$ cat src/rtl/cpu_pkg.sv
// rtl/cpu_pkg.sv - shared CPU constants, memory-op codes and memory-stage state type
package cpu_pkg;

    localparam int GPR_IDX_W = 5;
    localparam int WORD_W    = 32;

    localparam logic [2:0] MEM_OP_NONE  = 3'd0;
    localparam logic [2:0] MEM_OP_LB    = 3'd1;
    localparam logic [2:0] MEM_OP_LBU   = 3'd2;
    localparam logic [2:0] MEM_OP_LH    = 3'd3;
    localparam logic [2:0] MEM_OP_LHU   = 3'd4;
    localparam logic [2:0] MEM_OP_LW    = 3'd5;
    localparam logic [2:0] MEM_OP_STORE = 3'd6;

    localparam logic [1:0] SIZE_BYTE = 2'd0;
    localparam logic [1:0] SIZE_HALF = 2'd1;
    localparam logic [1:0] SIZE_WORD = 2'd2;

    typedef enum logic [1:0] {
        IDLE   = 2'd0,
        ACCESS = 2'd1,
        DONE   = 2'd2
    } mem_state_t;

endpackage

$ cat src/rtl/memory_stage_if.sv
// rtl/memory_stage_if.sv - data-RAM request/response bus between memory stage and RAM
interface memory_stage_if;
    import cpu_pkg::*;

    logic              dram_en;
    logic [3:0]        dram_wen;
    logic [WORD_W-1:0] dram_addr;
    logic [WORD_W-1:0] dram_wdata;
    logic [WORD_W-1:0] dram_rdata;
    logic              dram_ack;

    modport master (
        output dram_en,
        output dram_wen,
        output dram_addr,
        output dram_wdata,
        input  dram_rdata,
        input  dram_ack
    );

    modport slave (
        input  dram_en,
        input  dram_wen,
        input  dram_addr,
        input  dram_wdata,
        output dram_rdata,
        output dram_ack
    );

endinterface

$ cat src/rtl/load_align.sv
// rtl/load_align.sv - extracts and sign/zero-extends the load lane from a RAM word
module load_align
    import cpu_pkg::*;
(
    input  logic [WORD_W-1:0] rdata,
    input  logic [1:0]        offset,
    input  logic [2:0]        mem_op,
    output logic [WORD_W-1:0] data
);

    logic [WORD_W-1:0] shifted;
    logic [7:0]        byte_lane;
    logic [15:0]       half_lane;

    // Pick the addressed byte/halfword lane and extend it according to the op
    always_comb begin
        shifted   = rdata >> {offset, 3'b000};
        byte_lane = shifted[7:0];
        half_lane = offset[1] ? rdata[31:16] : rdata[15:0];
        data      = rdata;
        case (mem_op)
            MEM_OP_LB:  data = {{24{byte_lane[7]}}, byte_lane};
            MEM_OP_LBU: data = {24'd0, byte_lane};
            MEM_OP_LH:  data = {{16{half_lane[15]}}, half_lane};
            MEM_OP_LHU: data = {16'd0, half_lane};
            default:    data = rdata;
        endcase
    end

endmodule

$ cat src/rtl/memory_stage.sv
// rtl/memory_stage.sv - pipeline memory stage: data-RAM access, load alignment, writeback values
module memory_stage
    import cpu_pkg::*;
#(
    parameter int unsigned ACK_TIMEOUT = 0
) (
    input  logic                 clk,
    input  logic                 resetn,
    input  logic                 exe_valid,
    output logic                 mem_allowin,
    input  logic                 exe_wen,
    input  logic [GPR_IDX_W-1:0] exe_regsrc,
    input  logic [WORD_W-1:0]    exe_alu_result,
    input  logic [2:0]           exe_mem_op,
    input  logic [1:0]           exe_store_size,
    input  logic [WORD_W-1:0]    exe_store_data,
    memory_stage_if.master       dram,
    output logic                 mem_valid,
    output logic                 mem_wen,
    output logic [GPR_IDX_W-1:0] mem_regsrc,
    output logic [WORD_W-1:0]    mem_wdata,
    output logic                 mem_addr_err,
    output logic                 mem_timeout
);

    localparam logic [31:0] TIMEOUT_LAST = 32'(ACK_TIMEOUT - 1);

    mem_state_t           state;
    logic [2:0]           op_r;
    logic [1:0]           off_r;
    logic                 wen_r;
    logic [GPR_IDX_W-1:0] regsrc_r;
    logic [WORD_W-1:0]    wdata_r;
    logic                 err_r;
    logic                 timeout_r;
    logic [3:0]           dwen_r;
    logic [WORD_W-1:0]    daddr_r;
    logic [WORD_W-1:0]    dwdata_r;
    logic [31:0]          wait_cnt;

    logic                 accept;
    logic                 is_access;
    logic                 is_store;
    logic                 misaligned;
    logic [3:0]           st_wen;
    logic [WORD_W-1:0]    st_data;
    logic [WORD_W-1:0]    load_data;

    assign mem_allowin   = (state != ACCESS);
    assign accept        = exe_valid && mem_allowin;
    assign mem_valid     = (state == DONE);
    assign mem_wen       = mem_valid && wen_r;
    assign mem_regsrc    = regsrc_r;
    assign mem_wdata     = wdata_r;
    assign mem_addr_err  = err_r;
    assign mem_timeout   = timeout_r;
    assign dram.dram_en    = (state == ACCESS);
    assign dram.dram_wen   = dram.dram_en ? dwen_r : 4'b0000;
    assign dram.dram_addr  = daddr_r;
    assign dram.dram_wdata = dwdata_r;

    load_align u_load_align (
        .rdata  (dram.dram_rdata),
        .offset (off_r),
        .mem_op (op_r),
        .data   (load_data)
    );

    // Decode the incoming instruction: access type, alignment check, store lanes
    always_comb begin
        is_store   = (exe_mem_op == MEM_OP_STORE);
        is_access  = (exe_mem_op != MEM_OP_NONE) && (exe_mem_op <= MEM_OP_STORE);
        misaligned = 1'b0;
        st_wen     = 4'b0000;
        st_data    = exe_store_data;
        case (exe_mem_op)
            MEM_OP_LH, MEM_OP_LHU: misaligned = exe_alu_result[0];
            MEM_OP_LW:             misaligned = (exe_alu_result[1:0] != 2'b00);
            MEM_OP_STORE: begin
                case (exe_store_size)
                    SIZE_BYTE: begin
                        st_wen  = 4'b0001 << exe_alu_result[1:0];
                        st_data = {4{exe_store_data[7:0]}};
                    end
                    SIZE_HALF: begin
                        misaligned = exe_alu_result[0];
                        st_wen     = exe_alu_result[1] ? 4'b1100 : 4'b0011;
                        st_data    = {2{exe_store_data[15:0]}};
                    end
                    default: begin
                        misaligned = (exe_alu_result[1:0] != 2'b00);
                        st_wen     = 4'b1111;
                    end
                endcase
            end
            default: misaligned = 1'b0;
        endcase
    end

    // Stage state machine: accept, wait for RAM ack, present result for one cycle
    always_ff @(posedge clk) begin
        if (!resetn) begin
            state     <= IDLE;
            op_r      <= MEM_OP_NONE;
            off_r     <= 2'b00;
            wen_r     <= 1'b0;
            regsrc_r  <= '0;
            wdata_r   <= '0;
            err_r     <= 1'b0;
            timeout_r <= 1'b0;
            dwen_r    <= 4'b0000;
            daddr_r   <= '0;
            dwdata_r  <= '0;
            wait_cnt  <= 32'd0;
        end else if (accept) begin
            op_r     <= exe_mem_op;
            off_r    <= exe_alu_result[1:0];
            regsrc_r <= exe_regsrc;
            wdata_r  <= exe_alu_result;
            err_r    <= misaligned;
            wen_r    <= exe_wen && !is_store && !misaligned;
            daddr_r  <= {exe_alu_result[31:2], 2'b00};
            dwen_r   <= st_wen;
            dwdata_r <= st_data;
            wait_cnt <= 32'd0;
            state    <= (is_access && !misaligned) ? ACCESS : DONE;
        end else begin
            case (state)
                ACCESS: begin
                    if (dram.dram_ack) begin
                        state <= DONE;
                        if (op_r != MEM_OP_STORE) begin
                            wdata_r <= load_data;
                        end
                    end else if ((ACK_TIMEOUT != 0) && !timeout_r) begin
                        if (wait_cnt == TIMEOUT_LAST) begin
                            timeout_r <= 1'b1;
                        end
                        wait_cnt <= wait_cnt + 32'd1;
                    end
                end
                DONE: begin
                    state <= IDLE;
                    err_r <= 1'b0;
                    wen_r <= 1'b0;
                end
                default: state <= IDLE;
            endcase
        end
    end

endmodule
$ cat src/flat_wrapper.sv
// flat-port wrapper written by rule: the top's interface ports become plain ports
module memory_stage_flat import cpu_pkg::*;
#(
    parameter int unsigned ACK_TIMEOUT = 0
)
  (clk, resetn, exe_valid, mem_allowin, exe_wen, exe_regsrc, exe_alu_result, exe_mem_op, exe_store_size, exe_store_data, mem_valid, mem_wen, mem_regsrc, mem_wdata, mem_addr_err, mem_timeout, dram_dram_en, dram_dram_wen, dram_dram_addr, dram_dram_wdata, dram_dram_rdata, dram_dram_ack);
  memory_stage_if dram_i ();
  input  logic clk;
  input  logic resetn;
  input  logic exe_valid;
  output logic mem_allowin;
  input  logic exe_wen;
  input  logic [GPR_IDX_W-1:0] exe_regsrc;
  input  logic [WORD_W-1:0] exe_alu_result;
  input  logic [2:0] exe_mem_op;
  input  logic [1:0] exe_store_size;
  input  logic [WORD_W-1:0] exe_store_data;
  output logic mem_valid;
  output logic mem_wen;
  output logic [GPR_IDX_W-1:0] mem_regsrc;
  output logic [WORD_W-1:0] mem_wdata;
  output logic mem_addr_err;
  output logic mem_timeout;
  output wire logic [$bits(dram_i.dram_en)-1:0] dram_dram_en;
  output wire logic [$bits(dram_i.dram_wen)-1:0] dram_dram_wen;
  output wire logic [$bits(dram_i.dram_addr)-1:0] dram_dram_addr;
  output wire logic [$bits(dram_i.dram_wdata)-1:0] dram_dram_wdata;
  input wire logic [$bits(dram_i.dram_rdata)-1:0] dram_dram_rdata;
  input wire logic [$bits(dram_i.dram_ack)-1:0] dram_dram_ack;
  assign dram_dram_en = dram_i.dram_en;
  assign dram_dram_wen = dram_i.dram_wen;
  assign dram_dram_addr = dram_i.dram_addr;
  assign dram_dram_wdata = dram_i.dram_wdata;
  assign dram_i.dram_rdata = dram_dram_rdata;
  assign dram_i.dram_ack = dram_dram_ack;
  memory_stage #(.ACK_TIMEOUT(ACK_TIMEOUT)) u_core (.clk(clk), .resetn(resetn), .exe_valid(exe_valid), .mem_allowin(mem_allowin), .exe_wen(exe_wen), .exe_regsrc(exe_regsrc), .exe_alu_result(exe_alu_result), .exe_mem_op(exe_mem_op), .exe_store_size(exe_store_size), .exe_store_data(exe_store_data), .dram(dram_i), .mem_valid(mem_valid), .mem_wen(mem_wen), .mem_regsrc(mem_regsrc), .mem_wdata(mem_wdata), .mem_addr_err(mem_addr_err), .mem_timeout(mem_timeout));
endmodule
$ cat config.mk
export PLATFORM = ihp-sg13g2
export DESIGN_NAME = memory_stage_flat
export DESIGN_NICKNAME = d
export VERILOG_FILES = /design/src/rtl/cpu_pkg.sv /design/src/rtl/memory_stage_if.sv /design/src/rtl/load_align.sv /design/src/rtl/memory_stage.sv /design/src/flat_wrapper.sv
export SDC_FILE = /design/constraint.sdc
export NUM_CORES = 1
export LEC_CHECK = 0
export ABC_AREA = 1
export BUFFER_PORTS_ARGS = -buffer_cell sg13g2_buf_1
export CAP_MARGIN = 20
export CELL_PAD_IN_SITES_DETAIL_PLACEMENT = 0
export CELL_PAD_IN_SITES_GLOBAL_PLACEMENT = 1
export CORE_MARGIN = 20
export CORE_UTILIZATION = 40
export DETAILED_ROUTE_END_ITERATION = 10
export GPL_TIMING_DRIVEN = 0
export MAX_ROUTING_LAYER = Metal4
export PLACE_DENSITY_LB_ADDON = 0.1
export SLEW_MARGIN = 20
export SYNTH_ARGS = -nofsm -noshare
export SYNTH_HDL_FRONTEND = slang
export SYNTH_SLANG_ARGS = --single-unit
$ cat constraint.sdc
create_clock -name clk -period 1.3 [get_ports clk]
set_input_delay 0.13 -clock clk [delete_from_list [all_inputs] [get_ports clk]]
set_output_delay 0.13 -clock clk [all_outputs]
set_load 0.02 [all_outputs]
==> impl_metrics.env, run 1 <==
export IMPL_final_min_clock_period_ns=1.22
export IMPL_synth_area_leaders="dfrbpq_1 (50%), a21oi_1 (11%), o21ai_1 (7.1%)"
export IMPL_vias=6210
export IMPL_worstSetupStartpoint="u_core.op_r[2]$_SDFFE_PN0P_"
export IMPL_drv_slew=0
export IMPL_cts_max_level=4
export IMPL_grt_usage_pct=14.3
export IMPL_wl_per_cell_um=28.3
export IMPL_wl_metal3_mm=15.5
export IMPL_antenna_found_initial=0
export IMPL_fmax_mhz=817
export IMPL_critPathCaptureType="register"
export IMPL_worstPathRequired_ns=1.48
export IMPL_num_fill_cells=1603
export IMPL_drive_gt1_share_pct=12.1
export IMPL_skew_ns=0.00269
export IMPL_ant_nets=0
export IMPL_path_class="reg2reg"
export IMPL_grt_pass1_wl_mm=47.2
export IMPL_hold_viol=0
export IMPL_cts_tree="done"
export IMPL_drc_errors=0
export IMPL_layout_nets=1273
export IMPL_syn_inst=735
export IMPL_place_hpwl_mm=27.5
export IMPL_start_util_pct=40.9
export IMPL_yosysUniqueCellTypes=26
export IMPL_die_h_um=206
export IMPL_ys_warn_count=1
export IMPL_clock_sinks=112
export IMPL_arrival_ns=1.40
export IMPL_yosys_top_cells_count="a21oi_1 (132), dfrbpq_1 (112), nand2_1 (98)"
export IMPL_drtIter0Drc=355
export IMPL_synth_flop_cell="dfrbpq_1"
export IMPL_setup_ws_ns=0.0755
export IMPL_portBuffers=217
export IMPL_dr_wl_metal4_um=715
export IMPL_synth_simple_gate_area_share_pct=22.0
export IMPL_place_congestion=0.711
export IMPL_wl_metal2_mm=16.6
export IMPL_synthesis_area_mm2=0.0110
export IMPL_place_area_mm2=0.0138
export IMPL_num_antenna_cells=0
export IMPL_gr_total_overflow=0
export IMPL_yosysTopAreaCell="dfrbpq_1"
export IMPL_grt_max_degree=17
export IMPL_pre_cts_ws_ns=-0.530
export IMPL_violations="fanout limit"
export IMPL_status="finished, violations left"
export IMPL_via_per_inst=5.35
export IMPL_cts_buffer_depth=2
export IMPL_relSlewSlack_pct=88.0
export IMPL_coreArea_mm2=0.0269
export IMPL_rows=43
export IMPL_cts_buffers=17
export IMPL_synth_compound_area_share_pct=19.8
export IMPL_yosysTopAreaCellShare_pct=49.9
export IMPL_timing_rr_start="u_core.op_r[2]$_SDFFE_PN0P_"
export IMPL_taps=0
export IMPL_die_x_um=206
export IMPL_synth_comb_area_leader="simple AND/OR/NAND/NOR gates"
export IMPL_ys_seq_area_share_pct=49.9
export IMPL_syn_area_per_cell_um2=15.0
export IMPL_power_density_mw_per_mm2=634
export IMPL_hp_start="exe_store_data[13]"
export IMPL_synth_xor_area_share_pct=0
export IMPL_ir_worst_vdd_mv=7.82
export IMPL_clk_pin_slew_ns=0.03
export IMPL_worst_setup_path_start_kind="register"
export IMPL_period_share_pct=94.2
export IMPL_synth_seq_cells=112
export IMPL_die_area_mm2=0.0424
export IMPL_drt_wl_total_mm=32.8
export IMPL_area_growth_syn_to_layout_pct=37.5
export IMPL_tightest_slew_ns=0.301
export IMPL_synthMuxAreaShare_pct=0.495
export IMPL_fin_util_pct=56.2
export IMPL_dr_pass1_iters=4
export IMPL_finalSetupViolations=0
export IMPL_yosysMostFrequentCell="a21oi_1"
export IMPL_grt_pass1_vias=6602
export IMPL_insertion_delay_ns=0.30
export IMPL_fin_area_mm2=0.0151
export IMPL_cp_max_fo=8
export IMPL_drv_fanout=1
export IMPL_holdCritPathClass="in2reg"
export IMPL_cts_root_buf="buf_8"
export IMPL_ios=222
export IMPL_maxCapViolCount=0
export IMPL_power_leakage_uw=0.804
==> registers in the layout, indices dropped and copies added (netlist names), 2 cells and up <==
register / flops
u_core.off_r: 2
u_core.mem_regsrc: 5
u_core.mem_wdata: 32
u_core.dram.dram_addr: 30
u_core.op_r: 3
u_core.dwen_r: 4
u_core.state: 2
u_core.dram.dram_wdata: 32
==> metal layers <==
metal	track usage (%)	up-vias	part of all wire, %
Metal1	-	3278	-
Metal2	24.2	2828	51
Metal3	17.5	104	47
Metal4	0.117	0	2.2
Metal5	-	-	0
==> logic make-up (layout without fill, tap and decap cells) <==
group           after synthesis  in the layout
simple gates                289            289
buf+inv                      94            406
compound gates              235            235
flops                       112            112
mux                           3              3
other cells                   2            115
==> area by class of cell <==
cell class | count | area (µm²) | share of cell area (%)
plain buffers | 55 | 597 | 3.95
inverters | 38 | 236 | 1.56
repair buffers | 296 | 2490 | 16.5
tie cells | 115 | 835 | 5.52
multi-input cells | 527 | 4730 | 31.2
flip-flops and latches | 112 | 5490 | 36.3
clock buffers | 17 | 749 | 4.95
==> layout by cell type (no fill, tap or decap) <==
master	count
nor3_1	28
tiehi	112
buf_8	13
nor2b_1	15
dfrbpq_2	4
nand3_1	18
nand2b_1	17
nand2_1	84
nor2_1	80
buf_16	18
nor2_2	7
nand2b_2	20
inv_4	4
and2_1	1
dlygate4sd3_1	10
buf_1	283
a22oi_1	12
inv_2	4
a21oi_1	130
mux2_1	3
a21oi_2	7
nand2_2	19
dfrbpq_1	108
inv_1	30
buf_2	26
buf_4	18
o21ai_1	86
tielo	3
==> stage by stage <==
stage	total power [µW]	hold slack [ns]	std cells	TNS, ns
3_3_place_gp	6580	0.276	1065	0
6_report	9600	0.0138	1160	0
4_1_cts	9610	0.00163	1153	0
2_1_floorplan	6060	0.240	848	0
5_1_grt	9950	0.00591	1160	-0.00288
3_5_place_dp	6650	0.277	1114	-24.91
==> critical path, cell delays in order (launching register included) <==
cell	delay [ns]
dfrbpq_2	0.23
inv_4	0.04
nand3_1	0.04
buf_4	0.10
nand2_2	0.07
nor2_2	0.06
buf_2	0.11
buf_8	0.08
buf_4	0.10
a21oi_1	0.09
nand2_2	0.06
nand2b_2	0.04
a21oi_1	0.07
==> final timing paths <==
path                                                           endpoint  slack [ns]  cells past startpoint
worst max register to register        u_core.mem_wdata[29]$_SDFFE_PN0P_        0.08                     12
worst min-delay path            u_core.dram.dram_wdata[13]$_SDFFE_PN0P_        0.01                      3
worst max-delay path                  u_core.mem_wdata[29]$_SDFFE_PN0P_        0.08                     12
worst min register to register   u_core.dram.dram_wdata[6]$_SDFFE_PN0P_        0.28                      2
==> where the power goes <==
| group | switching [µW] | internal [µW] |
|---|---|---|
| Combinational | 992 | 636 |
| Sequential | 98.6 | 5030 |
| Clock | 995 | 1840 |
==> timing repair <==
item                                    4_1_cts  5_1_grt
endpoints found under the setup margin       98       85
pin swaps                                     5        6
hold buffers                                 10        0
setup buffers                                12        9
gates resized for setup                      46       33
endpoints found under the hold margin        10        0
No activity file was read; power rests on OpenSTA's default activity.
==> run 2, diff against run 1 <==
--- a/config.mk
+++ b/config.mk
@@ -16,6 +16,7 @@
 export GPL_TIMING_DRIVEN = 0
 export MAX_ROUTING_LAYER = Metal4
 export PLACE_DENSITY_LB_ADDON = 0.1
+export RECOVER_POWER = 100
 export SLEW_MARGIN = 20
 export SYNTH_ARGS = -nofsm -noshare
 export SYNTH_HDL_FRONTEND = slang
==> impl_metrics.env, run 2 (synthesized netlist as in run 1, its figures left out) <==
export IMPL_status="finished, violations left"
export IMPL_violations="fanout limit"
export IMPL_die_area_mm2=0.0424
export IMPL_slowest_delay_ns=0.22
export IMPL_cts_buffers=17
export IMPL_final_min_clock_period_ns=1.22
export IMPL_num_fill_cells=1610
export IMPL_hold_depth=3
export IMPL_antenna_found_initial=0
export IMPL_insertion_delay_ns=0.30
export IMPL_drv_fanout=1
export IMPL_cts_root_buf="buf_8"
export IMPL_layout_nets=1273
export IMPL_critPathBufInv=5
export IMPL_rows=43
export IMPL_worstPathRequired_ns=1.48
export IMPL_cp_max_fo=8
export IMPL_cts_max_level=4
export IMPL_holdCritPathClass="in2reg"
export IMPL_die_x_um=206
export IMPL_rr_worst_depth=12
export IMPL_final_common_cell="buf_1"
export IMPL_wl_metal3_mm=15.5
export IMPL_via_per_inst=5.34
export IMPL_relSlewSlack_pct=87.5
export IMPL_skew_ns=0.00301
export IMPL_coreArea_mm2=0.0269
export IMPL_power_leakage_uw=0.806
export IMPL_path_class="reg2reg"
export IMPL_start_util_pct=40.9
export IMPL_r2r_end="u_core.mem_wdata[29]$_SDFFE_PN0P_"
export IMPL_dr_pass1_iters=4
export IMPL_fin_util_pct=56.0
export IMPL_path_delay_family="buffers and inverters"
export IMPL_whs_endpoint="u_core.dram.dram_wdata[13]$_SDFFE_PN0P_"
export IMPL_layout_common_cells="buf_1 (287), a21oi_1 (130), tiehi (112)"
export IMPL_hp_start="exe_store_data[13]"
export IMPL_ios=222
export IMPL_gr_total_overflow=0
export IMPL_clk_pin_slew_ns=0.03
export IMPL_cts_buffer_depth=2
export IMPL_regToRegSetupSlack_ns=0.08
export IMPL_power_density_mw_per_mm2=635
export IMPL_fmax_mhz=817
export IMPL_critPathCaptureType="register"
export IMPL_die_h_um=206
export IMPL_timing_rr_start="u_core.op_r[2]$_SDFFE_PN0P_"
export IMPL_worst_setup_path_start_kind="register"
export IMPL_portBuffers=217
export IMPL_finalSetupViolations=0
export IMPL_drc_errors=0
export IMPL_area_growth_syn_to_layout_pct=36.9
export IMPL_ir_worst_vdd_mv=7.80
export IMPL_ant_nets=0
export IMPL_dr_wl_metal4_um=829
export IMPL_clock_sinks=112
export IMPL_crit_cells=12
export IMPL_tightest_slew_ns=0.314
export IMPL_place_congestion=0.711
export IMPL_grt_max_degree=17
export IMPL_drive_gt1_share_pct=11.6
export IMPL_maxCapViolCount=0
export IMPL_drv_slew=0
export IMPL_period_share_pct=94.2
export IMPL_grt_pass1_wl_mm=47.2
export IMPL_slowest_stage="dfrbpq_2"
export IMPL_wl_per_cell_um=28.3
export IMPL_grt_pass1_vias=6602
export IMPL_hold_viol=0
export IMPL_wl_metal2_mm=16.6
export IMPL_taps=0
export IMPL_grt_usage_pct=14.3
export IMPL_total_power_uw=9570
export IMPL_arrival_ns=1.40
export IMPL_drtIter0Drc=360
export IMPL_vias=6195
export IMPL_place_hpwl_mm=27.5
export IMPL_drt_wl_total_mm=32.8
export IMPL_cts_tree="done"
export IMPL_path_cells="inv_4, nand3_1, buf_4, nand2_2, nor2_2, buf_2, buf_2, buf_4, a21oi_1, nand2_2, nand2b_2, a21oi_1"
export IMPL_num_antenna_cells=0
==> run 2: cell count changes in the layout (fill, tap and decap cells not counted) <==
| cell | change |
|---|---|
| buf_1 | +4 |
| nand2_1 | +1 |
| buf_4 | -3 |
| buf_2 | +1 |
| buf_8 | -2 |
| nand2_2 | -1 |
==> run 2: where the power goes <==
part / internal (µW) / total [µW] / switching [µW]
clock: 1840 / 2830 / 988
combinational: 619 / 1610 / 989
sequential: 5030 / 5130 / 98.5
total: 7490 / 9570 / 2080
==> run 2: stage by stage <==
| step | instances | TNS, ns | instance area, µm² | worst slack, ns | hold WS (ns) |
|---|---|---|---|---|---|
| 6_report | 1160 | 0 | 15100 | 0.0757 | 0.0179 |
| 5_1_grt | 1160 | -0.00288 | 15100 | -0.00288 | 0.00591 |
| 4_1_cts | 1153 | 0 | 14900 | 0.000191 | 0.00163 |
| 3_5_place_dp | 1114 | -24.91 | 13800 | -0.530 | 0.277 |
| 3_3_place_gp | 1065 | 0 | 13400 | 0.0336 | 0.276 |
| 2_1_floorplan | 848 | 0 | 11800 | 0.232 | 0.240 |
==> run 2: worst max path at each step <==
stage | from | endpoint
4_1_cts | u_core.off_r[1]$_SDFFE_PN0P_ | u_core.mem_wdata[13]$_SDFFE_PN0P_
5_1_grt | u_core.off_r[1]$_SDFFE_PN0P_ | u_core.mem_wdata[27]$_SDFFE_PN0P_
2_1_floorplan | u_core.op_r[2]$_SDFFE_PN0P_ | u_core.mem_wdata[0]$_SDFFE_PN0P_
3_3_place_gp | u_core.op_r[2]$_SDFFE_PN0P_ | u_core.mem_wdata[3]$_SDFFE_PN0P_
3_5_place_dp | u_core.state[1]$_SDFFE_PN0P_ | u_core.dram.dram_addr[6]$_SDFFE_PN0P_
6_report | u_core.op_r[2]$_SDFFE_PN0P_ | u_core.mem_wdata[29]$_SDFFE_PN0P_
==> run 2: worst min-delay path: cells and delay by family <==
kind,cells,cell delay [ns]
buffers and inverters,1,0.06
AOI/OAI and AO/OA,1,0.05
and+or+nand+nor,1,0.04
==> run 2: layout make-up <==
cell class / count / area (µm²) / area share (%)
plain buffers: 55 / 555 / 3.68
flip-flops and latches: 112 / 5490 / 36.5
clock buffers: 17 / 749 / 4.97
multi-input cells: 527 / 4720 / 31.3
repair buffers: 296 / 2480 / 16.5
inverters: 38 / 236 / 1.56
tie cells: 115 / 835 / 5.54
==> run 2: timing repair <==
action | 4_1_cts | 5_1_grt
endpoints found under the setup margin | 98 | 85
hold buffers | 10 | 0
pin swaps | 5 | 6
resized for setup | 46 | 33
hold endpoints to repair | 10 | 0
setup buffers | 12 | 9
==> run 2: metal layers <==
layer   vias to the layer above  global-route usage, %  part of all wire, %
Metal5                        -                      -                    0
Metal4                        0                  0.117                  2.5
Metal3                       97                   17.5                   47
Metal2                     2825                   24.2                   50
Metal1                     3273                      -                    -
==> run 3, diff against run 2 <==
==> constraint.sdc (replaced) <==
create_clock -name clk -period 1.3 [get_ports clk]
set_input_delay 0.39 -clock clk [delete_from_list [all_inputs] [get_ports clk]]
set_output_delay 0.39 -clock clk [all_outputs]
set_load 0.02 [all_outputs]
==> impl_metrics.env, run 3 (synthesized netlist as in run 1, its figures left out) <==
export IMPL_power_frac_comb_pct=16.7
export IMPL_drive_gt1_share_pct=12.6
export IMPL_regToRegSetupSlack_ns=0.06
export IMPL_drv_slew=0
export IMPL_place_congestion=0.711
export IMPL_power_leakage_uw=0.810
export IMPL_area_growth_syn_to_layout_pct=35.9
export IMPL_coreArea_mm2=0.0269
export IMPL_relSlewSlack_pct=88.3
export IMPL_rows=43
export IMPL_total_power_uw=9560
export IMPL_hold_viol=0
export IMPL_period_share_pct=96.9
export IMPL_clkPwrFrac_pct=29.6
export IMPL_fmax_mhz=794
export IMPL_maxCapViolCount=0
export IMPL_seqPwrFrac_pct=53.6
export IMPL_setup_ws_ns=0.0406
export IMPL_worst_setup_path_start_kind="register"
export IMPL_die_area_mm2=0.0424
export IMPL_r2r_end="u_core.dram.dram_wdata[15]$_SDFFE_PN0P_"
export IMPL_ir_worst_vdd_mv=7.80
export IMPL_rsz0062_at_grt="yes"
export IMPL_final_min_clock_period_ns=1.26
export IMPL_clk_pin_slew_ns=0.03
export IMPL_tightest_slew_ns=0.294
export IMPL_violations="fanout limit"
export IMPL_switchingPower_uw=2070
export IMPL_holdCritPathClass="in2reg"
export IMPL_wl_per_cell_um=28.5
export IMPL_swShare_pct=21.7
export IMPL_num_antenna_cells=0
export IMPL_grt_max_degree=17
export IMPL_vias=6160
export IMPL_insertion_delay_ns=0.30
export IMPL_die_h_um=206
export IMPL_clock_sinks=112
export IMPL_skew_ns=0.00323
export IMPL_power_density_mw_per_mm2=639
export IMPL_timing_rr_start="u_core.state[1]$_SDFFE_PN0P_"
export IMPL_whs_endpoint="u_core.dram.dram_wdata[27]$_SDFFE_PN0P_"
export IMPL_antenna_found_initial=0
export IMPL_arrival_ns=0.87
export IMPL_critPathCaptureType="output port"
export IMPL_rr_worst_depth=10
export IMPL_start_util_pct=40.9
export IMPL_cts_buffers=17
export IMPL_drc_errors=0
export IMPL_cts_max_level=4
export IMPL_grt_pass1_vias=6558
export IMPL_hp_start="exe_store_data[27]"
export IMPL_ios=222
export IMPL_layout_cells_non_filler=1149
export IMPL_portBuffers=217
export IMPL_taps=0
export IMPL_die_x_um=206
export IMPL_place_hpwl_mm=27.5
export IMPL_layout_common_cells="buf_1 (277), a21oi_1 (130), tiehi (112)"
export IMPL_cp_max_fo=7
export IMPL_layout_nets=1262
export IMPL_grt_usage_pct=14.2
export IMPL_cts_buffer_depth=2
export IMPL_finalSetupViolations=0
export IMPL_worstPathRequired_ns=0.91
export IMPL_status="finished, violations left"
export IMPL_num_fill_cells=1623
export IMPL_p_int_uw=7480
export IMPL_ant_nets=0
export IMPL_drtIter0Drc=329
export IMPL_drt_wl_total_mm=32.7
export IMPL_grt_pass1_wl_mm=47.0
export IMPL_pre_cts_ws_ns=-0.600
export IMPL_dr_pass1_iters=4
export IMPL_holdWs_ns=0.256
export IMPL_cts_tree="done"
export IMPL_via_per_inst=5.36
export IMPL_final_common_cell="buf_1"
export IMPL_drv_fanout=1
export IMPL_hold_depth=3
export IMPL_placed_cells=1114
export IMPL_gr_total_overflow=0
export IMPL_path_class="reg2out"
export IMPL_cts_root_buf="buf_8"
-- run 3: layer usage --
metal   share of wire (%)  GRT usage (%)  wire, µm  up-vias
Metal1                  -              -         -     3257
Metal2                 50           24.1     16500     2782
Metal3                 47           17.4     15400      121
Metal4                2.6          0.117       843        0
Metal5                  0              -         0        -
-- run 3: worst max-delay path by stage --
stage / startpoint / to / depth (start not counted)
after global routing: u_core.state[1]$_SDFFE_PN0P_ / dram_dram_wen[1] / 5
final: u_core.state[1]$_SDFFE_PN0P_ / dram_dram_wen[1] / 5
after global placement: exe_mem_op[0] / u_core.dram.dram_wdata[23]$_SDFFE_PN0P_ / 9
after CTS: u_core.state[1]$_SDFFE_PN0P_ / dram_dram_wen[2] / 5
after floorplan: exe_mem_op[0] / u_core.dram.dram_wdata[20]$_SDFFE_PN0P_ / 8
after detailed placement: exe_valid / u_core.dram.dram_addr[6]$_SDFFE_PN0P_ / 10
-- run 3: layout make-up --
class                      instances  area, µm²  area share (%)
sequential                       112       5490            36.7
multi-input combinational        527       4730            31.6
timing repair buffer             285       2380            15.9
tie                              115        835            5.58
clock buffer                      17        749            5.01
buffer                            55        546            3.65
inverter                          38        232            1.55
-- run 3: critical path, stage by stage (launching register included) --
cell	delay (ns)
dfrbpq_1	0.17
inv_2	0.04
nand2_2	0.08
buf_8	0.10
nor2b_1	0.06
buf_2	0.11
-- run 3: power groups by stage --
stage / logic, µW / clock network, µW / registers, µW
after floorplan: 746 / 0 / 5310
after global placement: 1420 / 0 / 5160
after detailed placement: 1490 / 0 / 5170
after CTS: 1570 / 2890 / 5130
after global routing: 1760 / 3010 / 5150
final: 1600 / 2830 / 5130
-- run 3: stage by stage --
stage	instance area, µm²	setup TNS, ns	utilization (%)
final	15000	0	55.6
after global routing	15000	-0.469	55.6
after CTS	14800	-0.0126	55.0
after detailed placement	13800	-33.23	51.1
after global placement	13400	-4.67	49.8
after floorplan	11800	0	-
-- run 3: repair_timing --
item | CTS | global route
setup buffers | 11 | 9
hold buffers | 0 | 0
pin swaps | 5 | 5
endpoints found under the setup margin | 101 | 91
gates resized for setup | 57 | 41
gates cloned | 0 | 0
